$ cat src/rtl/uart_tx_sched.sv
// Two-requester round-robin byte scheduler feeding a UART transmitter.
// Handles launch, busy handshake with timeout, frame counting and the inter-frame gap.
module uart_tx_sched #(
   parameter int GAP_CYCLES   = 1250,
   parameter int BUSY_TIMEOUT = 16
) (
   input  logic        clk,
   input  logic        rst,
   input  logic        req0_valid,
   input  logic [7:0]  req0_data,
   output logic        req0_ready,
   input  logic        req1_valid,
   input  logic [7:0]  req1_data,
   output logic        req1_ready,
   output logic        tx_start,
   output logic [7:0]  tx_data,
   input  logic        tx_busy,
   output logic        grant_id,
   output logic [2:0]  sched_state,
   output logic [15:0] frame_count,
   output logic        err_timeout
);

   localparam int GAP_W = (GAP_CYCLES > 0) ? $clog2(GAP_CYCLES + 1) : 1;
   localparam int BT_W  = $clog2(BUSY_TIMEOUT + 1);

   typedef enum logic [2:0] {
      IDLE      = 3'd0,
      LAUNCH    = 3'd1,
      WAIT_BUSY = 3'd2,
      WAIT_DONE = 3'd3,
      GAP       = 3'd4
   } state_t;

   state_t             state_reg, state_next;
   logic [7:0]         hold_reg;
   logic               grant_reg;
   logic [15:0]        frame_count_reg;
   logic               err_reg;
   logic [GAP_W-1:0]   gap_cnt_reg;
   logic [BT_W-1:0]    busy_cnt_reg;
   logic               busy_early_reg;

   logic               pick1;
   logic               accept;
   logic               timeout;
   logic               frame_done;

   // Requester 1 wins when it is alone, or on a tie when requester 0 was served last.
   assign pick1      = req1_valid && (!req0_valid || (grant_reg == 1'b0));
   assign req0_ready = (state_reg == IDLE) && !rst && req0_valid && !pick1;
   assign req1_ready = (state_reg == IDLE) && !rst && pick1;
   assign accept     = req0_ready || req1_ready;

   assign tx_start    = (state_reg == LAUNCH);
   assign tx_data     = hold_reg;
   assign grant_id    = grant_reg;
   assign sched_state = state_reg;
   assign frame_count = frame_count_reg;
   assign err_timeout = err_reg;

   always_comb begin
      state_next = state_reg;
      timeout    = 1'b0;
      frame_done = 1'b0;
      case (state_reg)
         IDLE: begin
            if (accept) state_next = LAUNCH;
         end
         LAUNCH: begin
            state_next = WAIT_BUSY;
         end
         WAIT_BUSY: begin
            if (tx_busy || busy_early_reg) begin
               state_next = WAIT_DONE;
            end else if (busy_cnt_reg == BT_W'(BUSY_TIMEOUT - 1)) begin
               timeout    = 1'b1;
               state_next = (GAP_CYCLES > 0) ? GAP : IDLE;
            end
         end
         WAIT_DONE: begin
            if (!tx_busy) begin
               frame_done = 1'b1;
               state_next = (GAP_CYCLES > 0) ? GAP : IDLE;
            end
         end
         GAP: begin
            if (gap_cnt_reg == GAP_W'(GAP_CYCLES - 1)) state_next = IDLE;
         end
         default: begin
            state_next = IDLE;
         end
      endcase
   end

   always_ff @(posedge clk) begin
      if (rst) begin
         state_reg       <= IDLE;
         hold_reg        <= 8'h00;
         grant_reg       <= 1'b1;
         frame_count_reg <= 16'h0000;
         err_reg         <= 1'b0;
         gap_cnt_reg     <= '0;
         busy_cnt_reg    <= '0;
         busy_early_reg  <= 1'b0;
      end else begin
         state_reg <= state_next;
         if (accept) begin
            hold_reg  <= req1_ready ? req1_data : req0_data;
            grant_reg <= req1_ready;
         end
         // A transmitter that is already busy during launch counts as seen on the first wait cycle.
         busy_early_reg <= (state_reg == LAUNCH) && tx_busy;
         if (state_reg == WAIT_BUSY) busy_cnt_reg <= busy_cnt_reg + BT_W'(1);
         else                        busy_cnt_reg <= '0;
         if (state_reg == GAP) gap_cnt_reg <= gap_cnt_reg + GAP_W'(1);
         else                  gap_cnt_reg <= '0;
         if (frame_done) frame_count_reg <= frame_count_reg + 16'd1;
         if (timeout)    err_reg <= 1'b1;
      end
   end

endmodule
$ cat config.mk
export PLATFORM = ihp-sg13g2
export DESIGN_NAME = uart_tx_sched
export DESIGN_NICKNAME = d
export VERILOG_FILES = /design/src/rtl/uart_tx_sched.sv
export SDC_FILE = /design/constraint.sdc
export NUM_CORES = 1
export LEC_CHECK = 0
export ABC_CLOCK_PERIOD_IN_PS = 4200
export BUFFER_PORTS_ARGS = -buffer_cell sg13g2_buf_2
export CORE_MARGIN = 25
export CORE_UTILIZATION = 40
export CTS_CLUSTER_SIZE = 5
export DETAILED_ROUTE_END_ITERATION = 10
export PLACE_DENSITY = 0.67
export SLEW_MARGIN = 10
export SYNTH_ARGS = -nofsm -noshare
export SYNTH_HDL_FRONTEND = slang
export SYNTH_SLANG_ARGS = --single-unit
$ cat constraint.sdc
create_clock -name clk -period 4.2 [get_ports clk]
set_input_delay 1.26 -clock clk [delete_from_list [all_inputs] [get_ports clk]]
set_output_delay 1.26 -clock clk [all_outputs]
set_load 0.02 [all_outputs]
$ cat ihp-sg13g2_excerpts/config.mk
# Excerpt of ihp-sg13g2/config.mk
# The design's config.mk overrides what is set with ?=.
export DONT_USE_CELLS += \
sg13g2_lgcp_1 \
sg13g2_sighold \
sg13g2_slgcp_1 \
sg13g2_dfrbp_2
export IO_PLACER_V ?= Metal2
export IO_PLACER_H ?= Metal3
export CORE_MARGIN ?= 17.5
export PLACE_DENSITY ?= 0.65
export MIN_ROUTING_LAYER    ?= Metal2
export MAX_ROUTING_LAYER    ?= Metal5
$ cat ihp-sg13g2_excerpts/tech.lef
# Excerpt of ihp-sg13g2/lef/sg13g2_tech.lef
LAYER Metal1
  TYPE ROUTING ;
  DIRECTION HORIZONTAL ;
  PITCH 0.42 ;
  WIDTH 0.16 ;
END Metal1
LAYER Metal2
  TYPE ROUTING ;
  DIRECTION VERTICAL ;
  PITCH 0.48 ;
  WIDTH 0.20 ;
END Metal2
LAYER Metal3
  TYPE ROUTING ;
  DIRECTION HORIZONTAL ;
  PITCH 0.42 ;
  WIDTH 0.20 ;
END Metal3
LAYER Metal4
  TYPE ROUTING ;
  DIRECTION VERTICAL ;
  PITCH 0.48 ;
  WIDTH 0.20 ;
END Metal4
LAYER Metal5
  TYPE ROUTING ;
  DIRECTION HORIZONTAL ;
  PITCH 0.42 ;
  WIDTH 0.20 ;
END Metal5
# Excerpt of ihp-sg13g2/lef/sg13g2_stdcell.lef
SITE CoreSite
  CLASS CORE ;
  SIZE 0.48 BY 3.78 ;
END CoreSite
$ cat ihp-sg13g2_excerpts/setRC.tcl
# Excerpt of ihp-sg13g2/setRC.tcl
# Resistance in kohm and capacitance in pF, per um of wire. Final timing uses extracted values instead.
set_layer_rc -layer Metal2 -resistance 2.53519E-03 -capacitance 1.69121E-04
set_layer_rc -layer Metal3 -resistance 1.54329E-03 -capacitance 1.82832E-04
set_layer_rc -layer Metal4 -resistance 6.31424E-04 -capacitance 1.66454E-04
set_layer_rc -layer Metal5 -resistance 6.84051E-04 -capacitance 8.57431E-05
set_wire_rc -signal -resistance 2.07259E-03 -capacitance 1.73072E-04
set_wire_rc -clock -resistance 2.48603E-03 -capacitance 1.44812E-04
$ cat ihp-sg13g2_excerpts/cells.lib
/* An excerpt, not the whole library; the values are those that the flow read. It holds, for a
   selection of cell families, the type with the most total area after synthesis (run 1). Some cells
   of the worst setup path after layout (run 1) are included. Some of that path's arcs have their
   delay table, with only the index points near the path's slews and loads. The other tables are
   samples, cut to their first index points. Everything else is left out. */
/* ihp-sg13g2/lib/sg13g2_stdcell_typ_1p20V_25C.lib */
library (sg13g2_stdcell_typ_1p20V_25C) {
  delay_model : table_lookup;
  capacitive_load_unit (1,pf);
  leakage_power_unit : "1pW";
  time_unit : "1ns";
  voltage_unit : "1V";
  nom_temperature : 25;
  nom_voltage : 1.2;
  operating_conditions (sg13g2_stdcell_typ_1p20V_25C) {
    process : 1;
    temperature : 25;
    voltage : 1.2;
  }
  lu_table_template (TIMING_DELAY_7x7ds1) {
    variable_1 : input_net_transition;
    variable_2 : total_output_net_capacitance;
  }
  power_lut_template (passive_POWER_7x1ds1) {
    variable_1 : input_transition_time;
  }
  cell (sg13g2_a221oi_1) {
    area : 14.5152;
    cell_leakage_power : 157.856;
    pin (Y) {
      direction : "output";
      function : "!((A1*A2)+(B1*B2)+C1)";
      max_capacitance : 0.3;
    }
    pin (A1) {
      direction : "input";
      capacitance : 0.00296655;
    }
    pin (A2) {
      direction : "input";
      capacitance : 0.00300247;
    }
    pin (B1) {
      direction : "input";
      capacitance : 0.00292453;
    }
    pin (B2) {
      direction : "input";
      capacitance : 0.00302059;
    }
    pin (C1) {
      direction : "input";
      capacitance : 0.0028559;
    }
  }
  cell (sg13g2_and4_1) {
    area : 14.5152;
    pin (X) {
      direction : "output";
      function : "(A*B*C*D)";
      max_capacitance : 0.3;
      timing () {
        related_pin : "A";
        timing_sense : positive_unate;
        timing_type : combinational;
        cell_rise (TIMING_DELAY_7x7ds1) {
          index_1 ("0.0966, 0.174");
          index_2 ("0.001, 0.0234");
          values ( \
            "0.14386, 0.227413", \
            "0.168425, 0.252895" \
          );
        }
      }
    }
    pin (A) {
      direction : "input";
      capacitance : 0.00236977;
    }
    pin (B) {
      direction : "input";
      capacitance : 0.00249579;
    }
    pin (C) {
      direction : "input";
      capacitance : 0.00249119;
    }
    pin (D) {
      direction : "input";
      capacitance : 0.00249915;
    }
  }
  cell (sg13g2_buf_1) {
    area : 7.2576;
    pin (X) {
      direction : "output";
      function : "A";
      max_capacitance : 0.3;
      timing () {
        related_pin : "A";
        timing_sense : positive_unate;
        timing_type : combinational;
        cell_fall (TIMING_DELAY_7x7ds1) {
          index_1 ("0.0186, 0.0966");
          index_2 ("0.001, 0.0234, 0.039");
          values ( \
            "0.0526983, 0.107891, 0.142774", \
            "0.0854813, 0.142136, 0.177085" \
          );
        }
      }
    }
    pin (A) {
      direction : "input";
      capacitance : 0.00226339;
    }
  }
  cell (sg13g2_buf_2) {
    area : 9.072;
    pin (X) {
      direction : "output";
      function : "A";
      max_capacitance : 0.6;
      timing () {
        related_pin : "A";
        timing_sense : positive_unate;
        timing_type : combinational;
        cell_rise (TIMING_DELAY_7x7ds1) {
          index_1 ("0.0186, 0.0966, 0.174");
          index_2 ("0.001, 0.0468, 0.078");
          values ( \
            "0.0560683, 0.126202, 0.169967", \
            "0.0935084, 0.164723, 0.20844", \
            "0.117733, 0.190429, 0.234213" \
          );
        }
        cell_fall (TIMING_DELAY_7x7ds1) {
          index_1 ("0.0186, 0.0966, 0.174");
          index_2 ("0.001, 0.0468");
          values ( \
            "0.0610477, 0.122568", \
            "0.0973287, 0.160149", \
            "0.121182, 0.185907" \
          );
        }
      }
    }
    pin (A) {
      direction : "input";
      capacitance : 0.00261926;
    }
  }
  cell (sg13g2_dfrbpq_1) {
    area : 48.9888;
    cell_leakage_power : 510.516;
    pin (Q) {
      direction : "output";
      function : "IQ";
      max_capacitance : 0.3;
    }
    pin (CLK) {
      direction : "input";
      capacitance : 0.00276968;
      internal_power () {
        rise_power (passive_POWER_7x1ds1) {
          index_1 ("0.0186, 0.0966");
          values ( \
            "0.0110468, 0.0106605" \
          );
        }
      }
    }
    pin (D) {
      direction : "input";
      capacitance : 0.00141962;
    }
    pin (RESET_B) {
      direction : "input";
      capacitance : 0.00508666;
    }
    ff (IQ,IQN) {
      clear : "RESET_B'";
      clocked_on : "CLK";
      next_state : "D";
    }
  }
  cell (sg13g2_inv_1) {
    area : 5.4432;
    pin (Y) {
      direction : "output";
      function : "!(A)";
      max_capacitance : 0.3;
      timing () {
        related_pin : "A";
        timing_sense : negative_unate;
        timing_type : combinational;
        cell_rise (TIMING_DELAY_7x7ds1) {
          index_1 ("0.0186, 0.0966, 0.174");
          index_2 ("0.0234, 0.039, 0.0648");
          values ( \
            "0.0848969, 0.128137, 0.199515", \
            "0.127379, 0.172342, 0.243951", \
            "0.16103, 0.211237, 0.285953" \
          );
        }
      }
    }
    pin (A) {
      direction : "input";
      capacitance : 0.00286745;
    }
  }
  cell (sg13g2_nor2_1) {
    area : 7.2576;
    cell_leakage_power : 82.9235;
    pin (Y) {
      direction : "output";
      function : "!(A+B)";
      max_capacitance : 0.3;
    }
    pin (A) {
      direction : "input";
      capacitance : 0.00304068;
    }
    pin (B) {
      direction : "input";
      capacitance : 0.00291906;
    }
  }
  cell (sg13g2_o21ai_1) {
    area : 9.072;
    cell_leakage_power : 126.64;
    pin (Y) {
      direction : "output";
      function : "!((A1+A2)*B1)";
      max_capacitance : 0.3;
    }
    pin (A1) {
      direction : "input";
      capacitance : 0.00337155;
    }
    pin (A2) {
      direction : "input";
      capacitance : 0.0033406;
    }
    pin (B1) {
      direction : "input";
      capacitance : 0.00320963;
    }
  }
  cell (sg13g2_xnor2_1) {
    area : 14.5152;
    cell_leakage_power : 194.767;
    pin (Y) {
      direction : "output";
      function : "!(A^B)";
      max_capacitance : 0.3;
    }
    pin (A) {
      direction : "input";
      capacitance : 0.00562179;
    }
    pin (B) {
      direction : "input";
      capacitance : 0.00508831;
    }
  }
}
Use of the excerpt's cells after synthesis (run 1)
instances and area
  cell type                      count  total area (sq um)
  dfrbpq_1                       46     2253.5
  nor2_1                         46     333.8
  xnor2_1                        11     159.7
  o21ai_1                        17     154.2
  a221oi_1                       10     145.2
  inv_1                          19     103.4
  buf_1                          13     94.3
  and4_1                         3      43.5
  types not in the excerpt (21)  105    1126.7
  all cells                      270    4414.4

Worst setup path after layout (run 1), arc by arc
With extracted wires. A load is pins plus wire; the timer also models wire resistance, so a delay can differ from the table's value at that load.

start of the path
  path kind = input to output
  input arrival = 1.2600 ns

arc by arc
  cell type  pins    edges         wire delay to the input (ns)  input transition (ns)  fanout  load (pF)  arc delay (ns)  arrival at the output (ns)
  buf_2      A to X  fall to fall  0.0001                        0.0001                 6       0.0267     0.0865          1.3465
  buf_1      A to X  fall to fall  0.0006                        0.0523                 8       0.0314     0.1404          1.4875
  inv_1      A to Y  fall to rise  0.0002                        0.1031                 6       0.0238     0.1311          1.6188
  and4_1     A to X  rise to rise  0.0003                        0.1103                 1       0.0039     0.1592          1.7784
  buf_2      A to X  rise to rise  0.0000                        0.0446                 1       0.0287     0.1109          1.8892

end of the path
  data arrival time = 1.8898 ns
  required time = 2.9400 ns
  setup slack = 1.0502 ns

==> out/qor.yml, run 1 <==
outcome: "finished clean"
syn_area_um2: 4410
syn2layout_area_growth_pct: 19.9
setup_tns_ns: 0
cts_tree: "done"
grt_pass1_vias: 2126
wl_per_cell_um: 22.1
gp_congestion: 0.553
n_tap_cell: 0
h-tree-depth: 3
synth_cells: 270
largest_register_ffs: 16
cts_setup_buffers: 0
dpl.hpwl_um: 6600
layout-drive-gt1-share: 0.168
routed_via_density: 5.39
die_width_um: 155
dr.pass1.iters: 4
fp-row-count: 27
cts-resized-gates: 0
design_area_um2: 5290
grt_use_total: 0.0488
antenna_cells: 0
yosys_register_bits: 46
drc: 0
fanout_violations: 0
antenna_found_initial: 0
synth_cell_type_count: 29
synth_warnings: 1
min_period_ns: 3.15
initial_utilization: 0.415
post-route-util: 0.498
critPathArrivalTime_ns: 1.89
n_fill_cell: 642
nets: 395
vias: 2016
clk_pin_slew_ns: 0.04
die_area_um2: 24000
maxCapViolCount: 0
grt_pass1_wl_um: 13300
start_kind: "primary input"
cts_buffer_depth: 2
p_total_w: 0.00104
crit_fanout: 8
ant_nets: 0
peakVddDrop_uv: 1810
critPathRequiredTime_ns: 2.94
final_common_cell: "buf_2"
cts-root-buf: "buf_4"
max_freq_ghz: 0.317
place_area_um2: 5150
hold_class: "register to register"
drt-total-wl_um: 8280
setup_violations: 0
dieHeight_um: 155
final_cell_mix: "buf_2, nor2_1, dfrbpq_1, tiehi, inv_1"
place_ws_ns: 1.05
relSlewSlack: 0.871
drt_iter0_markers: 108
critical_path_class: "primary input to output port"
ff2ff_setup_slack_ns: 2.53
skew_ns: 0.0101
cts_made_buffers: 9
syn-mean-instance-area_um2: 16.3
clock-sinks: 46
slew_violations: 0
tightest_slew_ns: 0.323
finalCritPeriodShare: 0.750
hold_viol: 0
setup_slack_ns: 1.05
yosysSeqAreaShare: 0.510
ios: 53
grt_max_degree: 9
rsz0062_at_grt: "no"
gr-total-overflow: 0
synthFlopType: "dfrbpq_1"
insertion_delay_ns: 0.23
port_buffers: 52
cp-end-kind: "output port"
leakagePower_nw: 349
hold_buffers: 0
coreArea_um2: 10600
cellPowerDensity_nw_per_um2: 196
-- per-stage QoR --
stage	hold slack [ns]	std cells
after floorplan	0.283	315
after global placement	0.288	363
after detailed placement	0.302	363
after CTS	0.314	374
after global routing	0.335	374
final	0.309	374
-- layer usage --
layer / track usage / vias to the layer above / wire length [um]
Metal1: - / 1120 / -
Metal2: 0.123 / 874 / 4450
Metal3: 0.0774 / 22 / 3790
Metal4: 0 / 0 / 49
Metal5: 0 / - / 0
-- power breakdown --
| part | internal, W | switching (W) |
|---|---|---|
| clock network | 0.0000803 | 0.0000960 |
| registers | 0.000644 | 0.0000208 |
| logic | 0.0000702 | 0.000126 |
| total | 0.000795 | 0.000243 |
-- worst paths after layout --
kind / start / to / depth (start not counted)
setup / recovery: rst / req0_ready / 5
hold / removal: err_timeout$_SDFFE_PP0P_ / err_timeout$_SDFFE_PP0P_ / 2
setup reg to reg: sched_state[1]$_SDFFE_PP0P_ / frame_count[11]$_SDFFE_PP0P_ / 6
hold reg to reg: err_timeout$_SDFFE_PP0P_ / err_timeout$_SDFFE_PP0P_ / 2
-- cell usage after synthesis, types with 2 or more instances --
cell      number  area share
a21oi_1        8       0.016
a221oi_1      10       0.033
and2_1         4      0.0082
and3_1         3      0.0086
and4_1         3      0.0099
buf_1         13       0.021
buf_4          2      0.0066
dfrbpq_1      46        0.51
inv_1         19       0.023
mux2_1         5       0.021
nand2_1       14       0.023
nand3_1       12       0.025
nand3b_1       2      0.0058
nand4_1        7       0.017
nor2_1        46       0.076
nor2b_1        6       0.012
nor3_1        16       0.033
nor4_1         5       0.012
o21ai_1       17       0.035
or2_1          2      0.0041
or3_1          3      0.0086
xnor2_1       11       0.036
xor2_1        10       0.033
-- layout make-up --
| type | count | area [um^2] | area share |
|---|---|---|---|
| Multi-Input combinational cell | 188 | 1900 | 0.359 |
| Clock buffer | 9 | 131 | 0.0247 |
| Timing Repair Buffer | 64 | 559 | 0.106 |
| Sequential cell | 46 | 2250 | 0.426 |
| Inverter | 19 | 103 | 0.0195 |
| Clock inverter | 2 | 10.9 | 0.00206 |
| Tie cell | 46 | 334 | 0.0631 |
-- critical path, cell delays in order --
cell	delay, ns
buf_2	0.09
buf_1	0.14
inv_1	0.13
and4_1	0.16
buf_2	0.11
-- cell families after synthesis --
logic type             Yosys count  synth area share
AND/OR/NAND/NOR                127             0.257
flip-flops                      46             0.510
AO/OA/AOI/OAI                   35            0.0843
buffers and inverters           35            0.0567
XOR/XNOR                        21            0.0691
multiplexers                     5            0.0206
other                            1           0.00164
No activity file was read; power rests on OpenSTA's default activity.
==> inputs of run 2 (changes only) <==
ABC_CLOCK_PERIOD_IN_PS = 2600   (was 4200)
PLACE_DENSITY = 0.69   (was 0.67)
clock period = 2.6 ns   (was 4.2 ns; I/O delays follow)
==> out/qor.yml, run 2 (synthesis gave the netlist of run 1 again) <==
reg2reg_from: "sched_state[1]$_SDFFE_PP0P_"
relSlewSlack: 0.868
leakagePower_nw: 350
fp-row-count: 27
grt_use_total: 0.0470
cp_common_cell: "buf_2"
ant_nets: 0
max_stage_delay_ns: 0.13
critPathArrivalTime_ns: 1.36
min_period_ns: 2.14
insertion_delay_ns: 0.23
dr.pass1.iters: 4
nets: 395
port_buffers: 52
tightest_slew_ns: 0.332
skew_ns: 0.00664
initial_utilization: 0.415
dpl.hpwl_um: 6410
cellPowerDensity_nw_per_um2: 316
grt_max_degree: 9
hold_viol: 0
grt_pass1_wl_um: 12700
cts_buffer_depth: 2
ios: 53
h-tree-depth: 3
vias: 2005
wl_metal2_um: 4250
gr-total-overflow: 0
final_common_cell: "buf_2"
finalCritPeriodShare: 0.821
drc: 0
die_area_um2: 24000
route.metal4.wl_um: 57
r2r_end: "frame_count[11]$_SDFFE_PP0P_"
setup_tns_ns: 0
holdCritStartpoint: "err_timeout$_SDFFE_PP0P_"
dieHeight_um: 155
n_tap_cell: 0
design_area_um2: 5290
critPathRequiredTime_ns: 1.82
hold_depth: 2
largest_register_ffs: 16
dp_cells: 363
reg2regPathDepth: 6
fanout_violations: 0
crit_chain: "buf_2 -> buf_1 -> a21oi_1 -> nand3_1 -> inv_1 -> buf_2"
hold_class: "register to register"
clock-sinks: 46
drt-total-wl_um: 8100
critical_path_class: "primary input to output port"
outcome: "finished clean"
routed-wl-metal3_um: 3800
n_fill_cell: 627
grt_pass1_vias: 2060
stdcell_count: 374
routed_via_density: 5.36
cp-end-kind: "output port"
antenna_found_initial: 0
cts_setup_buffers: 0
peakVddDrop_uv: 2390
ff2ff_setup_slack_ns: 0.91
cts-resized-gates: 0
coreArea_um2: 10600
place_area_um2: 5150
cts_tree: "done"
cts-root-buf: "buf_4"
maxCapViolCount: 0
antenna_cells: 0
crit_fanout: 7
wl_per_cell_um: 21.7
slew_violations: 0
min_to: "err_timeout$_SDFFE_PP0P_"
die_width_um: 155
clk_pin_slew_ns: 0.05
gp_congestion: 0.554
slowest_stage: "buf_1"
syn2layout_area_growth_pct: 19.9
layout-drive-gt1-share: 0.168
cts_made_buffers: 9
start_kind: "primary input"
max_freq_ghz: 0.468
final_cell_mix: "buf_2, nor2_1, dfrbpq_1, tiehi, inv_1"
drt_iter0_markers: 94
hold_buffers: 0
rsz0062_at_grt: "no"
setup_violations: 0
## run 2: cell counts in the layout (fill, tap and decap cells not counted)
No cell type changed its count.
## run 2: power by group
part | internal, W | switching (W)
sequential | 0.00104 | 0.0000333
combinational | 0.000113 | 0.000203
clock | 0.000130 | 0.000153
total | 0.00128 | 0.000389
## run 2: how the worst max path moves through the flow
stage,slack [ns],endpoint,startpoint
after floorplan,0.56,req1_ready,rst
after CTS,0.47,req1_ready,rst
after global routing,0.41,req1_ready,rst
after detailed placement,0.47,req1_ready,rst
final,0.46,req1_ready,rst
after global placement,0.48,req1_ready,rst
## run 2: layer usage
layer	GRT usage	part of all wire	up-vias
Metal1	-	-	1119
Metal5	0	0	-
Metal3	0.0752	0.47	23
Metal2	0.118	0.52	863
Metal4	0	0.0070	0
## run 2: critical path: cells and delay by family
| family | cells | cell delay [ns] |
|---|---|---|
| buffers and inverters | 4 | 0.37 |
| AOI/OAI and AO/OA | 1 | 0.09 |
| and+or+nand+nor | 1 | 0.11 |
## run 2: area by class of cell
| type | instances | area (um^2) | area share |
|---|---|---|---|
| flip-flops and latches | 46 | 2250 | 0.426 |
| repair buffers | 64 | 559 | 0.106 |
| clock buffers | 9 | 131 | 0.0247 |
| multi-input cells | 188 | 1900 | 0.359 |
| tie cells | 46 | 334 | 0.0631 |
| inverters | 19 | 103 | 0.0195 |
| clock inverters | 2 | 10.9 | 0.00206 |
## run 2: stage by stage
stage	utilization	setup WS, ns	total power [W]	hold WS (ns)
floorplan	-	0.563	0.00131	0.283
global placement	0.485	0.483	0.00140	0.298
detailed placement	0.485	0.471	0.00141	0.307
CTS	0.498	0.471	0.00169	0.320
global route	0.498	0.406	0.00176	0.339
finish	0.498	0.465	0.00167	0.319
==> inputs of run 3 (changes only) <==
ABC_CLOCK_PERIOD_IN_PS = 1800   (was 2600)
clock period = 1.8 ns   (was 2.6 ns; I/O delays follow)
==> out/qor.yml, run 3 (synthesis gave the netlist of run 1 again) <==
critPathArrivalTime_ns: 1.11
setup_slack_ns: 0.152
cellPowerDensity_nw_per_um2: 455
layout-drive-gt1-share: 0.169
die_area_um2: 24000
cts_made_buffers: 9
max_freq_ghz: 0.607
dieHeight_um: 155
cts_setup_buffers: 0
final_common_cell: "buf_2"
finalCritPeriodShare: 0.915
start_kind: "register"
seq_area_um2: 2250
vias: 2023
skew_ns: 0.00521
critical_path_class: "register to output port"
gp_congestion: 0.553
syn2layout_area_growth_pct: 20.6
peakVddDrop_uv: 5550
ios: 53
slowest_stage: "nor3_1"
multi_input_area_um2: 1900
cp_num_buf_inv: 2
dr.pass1.iters: 4
cts-resized-gates: 0
stdcell_count: 378
cp-end-kind: "output port"
dp_cells: 367
relSlewSlack: 0.865
dpl.hpwl_um: 6590
drt_iter0_markers: 83
fp-row-count: 27
fanout_violations: 0
slew_violations: 0
largest_register_ffs: 16
cts_buffer_depth: 2
die_width_um: 155
max_stage_delay_ns: 0.29
cts-root-buf: "buf_4"
nets: 399
grt_pass1_wl_um: 13100
drt-total-wl_um: 8250
setup_violations: 0
rsz0062_at_grt: "no"
ant_nets: 0
crit_chain: "inv_1 -> nor3_1 -> buf_2"
min_period_ns: 1.65
leakagePower_nw: 345
grt_use_total: 0.0486
insertion_delay_ns: 0.23
routed_via_density: 5.35
maxCapViolCount: 0
clock-sinks: 46
place_ws_ns: 0.172
antenna_found_initial: 0
hold_class: "register to register"
ff2ff_setup_slack_ns: 0.45
drc: 0
hold_viol: 0
clk_pin_slew_ns: 0.04
grt_pass1_vias: 2112
n_tap_cell: 0
crit_fanout: 8
port_buffers: 52
gr-total-overflow: 0
initial_utilization: 0.415
antenna_cells: 0
cts_tree: "done"
setup_tns_ns: 0
coreArea_um2: 10600
final_cell_mix: "buf_2, nor2_1, dfrbpq_1, tiehi, inv_1"
outcome: "finished clean"
h-tree-depth: 3
tightest_slew_ns: 0.338
grt_max_degree: 9
critPathTopFamily: "buffers and inverters"
n_fill_cell: 656
hold_buffers: 0
critPathRequiredTime_ns: 1.26
wl_per_cell_um: 21.8
==> run 3: changes by cell type in the layout (fill, tap and decap cells not counted) <==
cell / previous run / this run
buf_1: 12 / 15
buf_2: 52 / 53
==> run 3: power by group <==
group          switching, W  internal, W  total [W]
clock network      0.000217     0.000187   0.000404
logic              0.000294     0.000166   0.000460
registers         0.0000534      0.00150    0.00156
==> run 3: path summary, 6_finish.rpt <==
kind | startpoint | end | cells past startpoint
worst max-delay path | sched_state[0]$_SDFFE_PP0P_ | tx_start | 3
worst min-delay path | busy_cnt_reg[0]$_SDFF_PP0_ | busy_cnt_reg[0]$_SDFF_PP0_ | 1
worst max register to register | sched_state[0]$_SDFFE_PP0P_ | frame_count[11]$_SDFFE_PP0P_ | 5
worst min register to register | busy_cnt_reg[0]$_SDFF_PP0_ | busy_cnt_reg[0]$_SDFF_PP0_ | 1
==> run 3: per-layer routing <==
layer	GRT usage	vias up	wire length (um)
Metal3	0.0790	17	3840
Metal2	0.120	880	4370
Metal5	0	-	0
Metal1	-	1126	-
Metal4	0	0	42
==> run 3: worst register-to-register path, stage delays in order, from the launching register on <==
cell and delay (ns):
dfrbpq_1 0.27, nand3b_1 0.16, or4_1 0.30, buf_1 0.16, nor3_1 0.15, mux2_1 0.20
==> run 3: cell type report <==
| class | instances | share of cell area |
|---|---|---|
| timing repair buffer | 68 | 0.111 |
| sequential | 46 | 0.423 |
| multi-input combinational | 188 | 0.357 |
| clock inverter | 2 | 0.00204 |
| tie | 46 | 0.0627 |
| inverter | 19 | 0.0194 |
| clock buffer | 9 | 0.0245 |
==> run 3: metrics by stage <==
stage / area (um^2) / total power, W / hold WS, ns / util
global placement: 5180 / 0.00202 / 0.299 / 0.488
finish: 5330 / 0.00242 / 0.314 / 0.501
detailed placement: 5180 / 0.00204 / 0.306 / 0.488
CTS: 5330 / 0.00244 / 0.320 / 0.501
global route: 5330 / 0.00254 / 0.336 / 0.501
floorplan: 4740 / 0.00189 / 0.283 / -
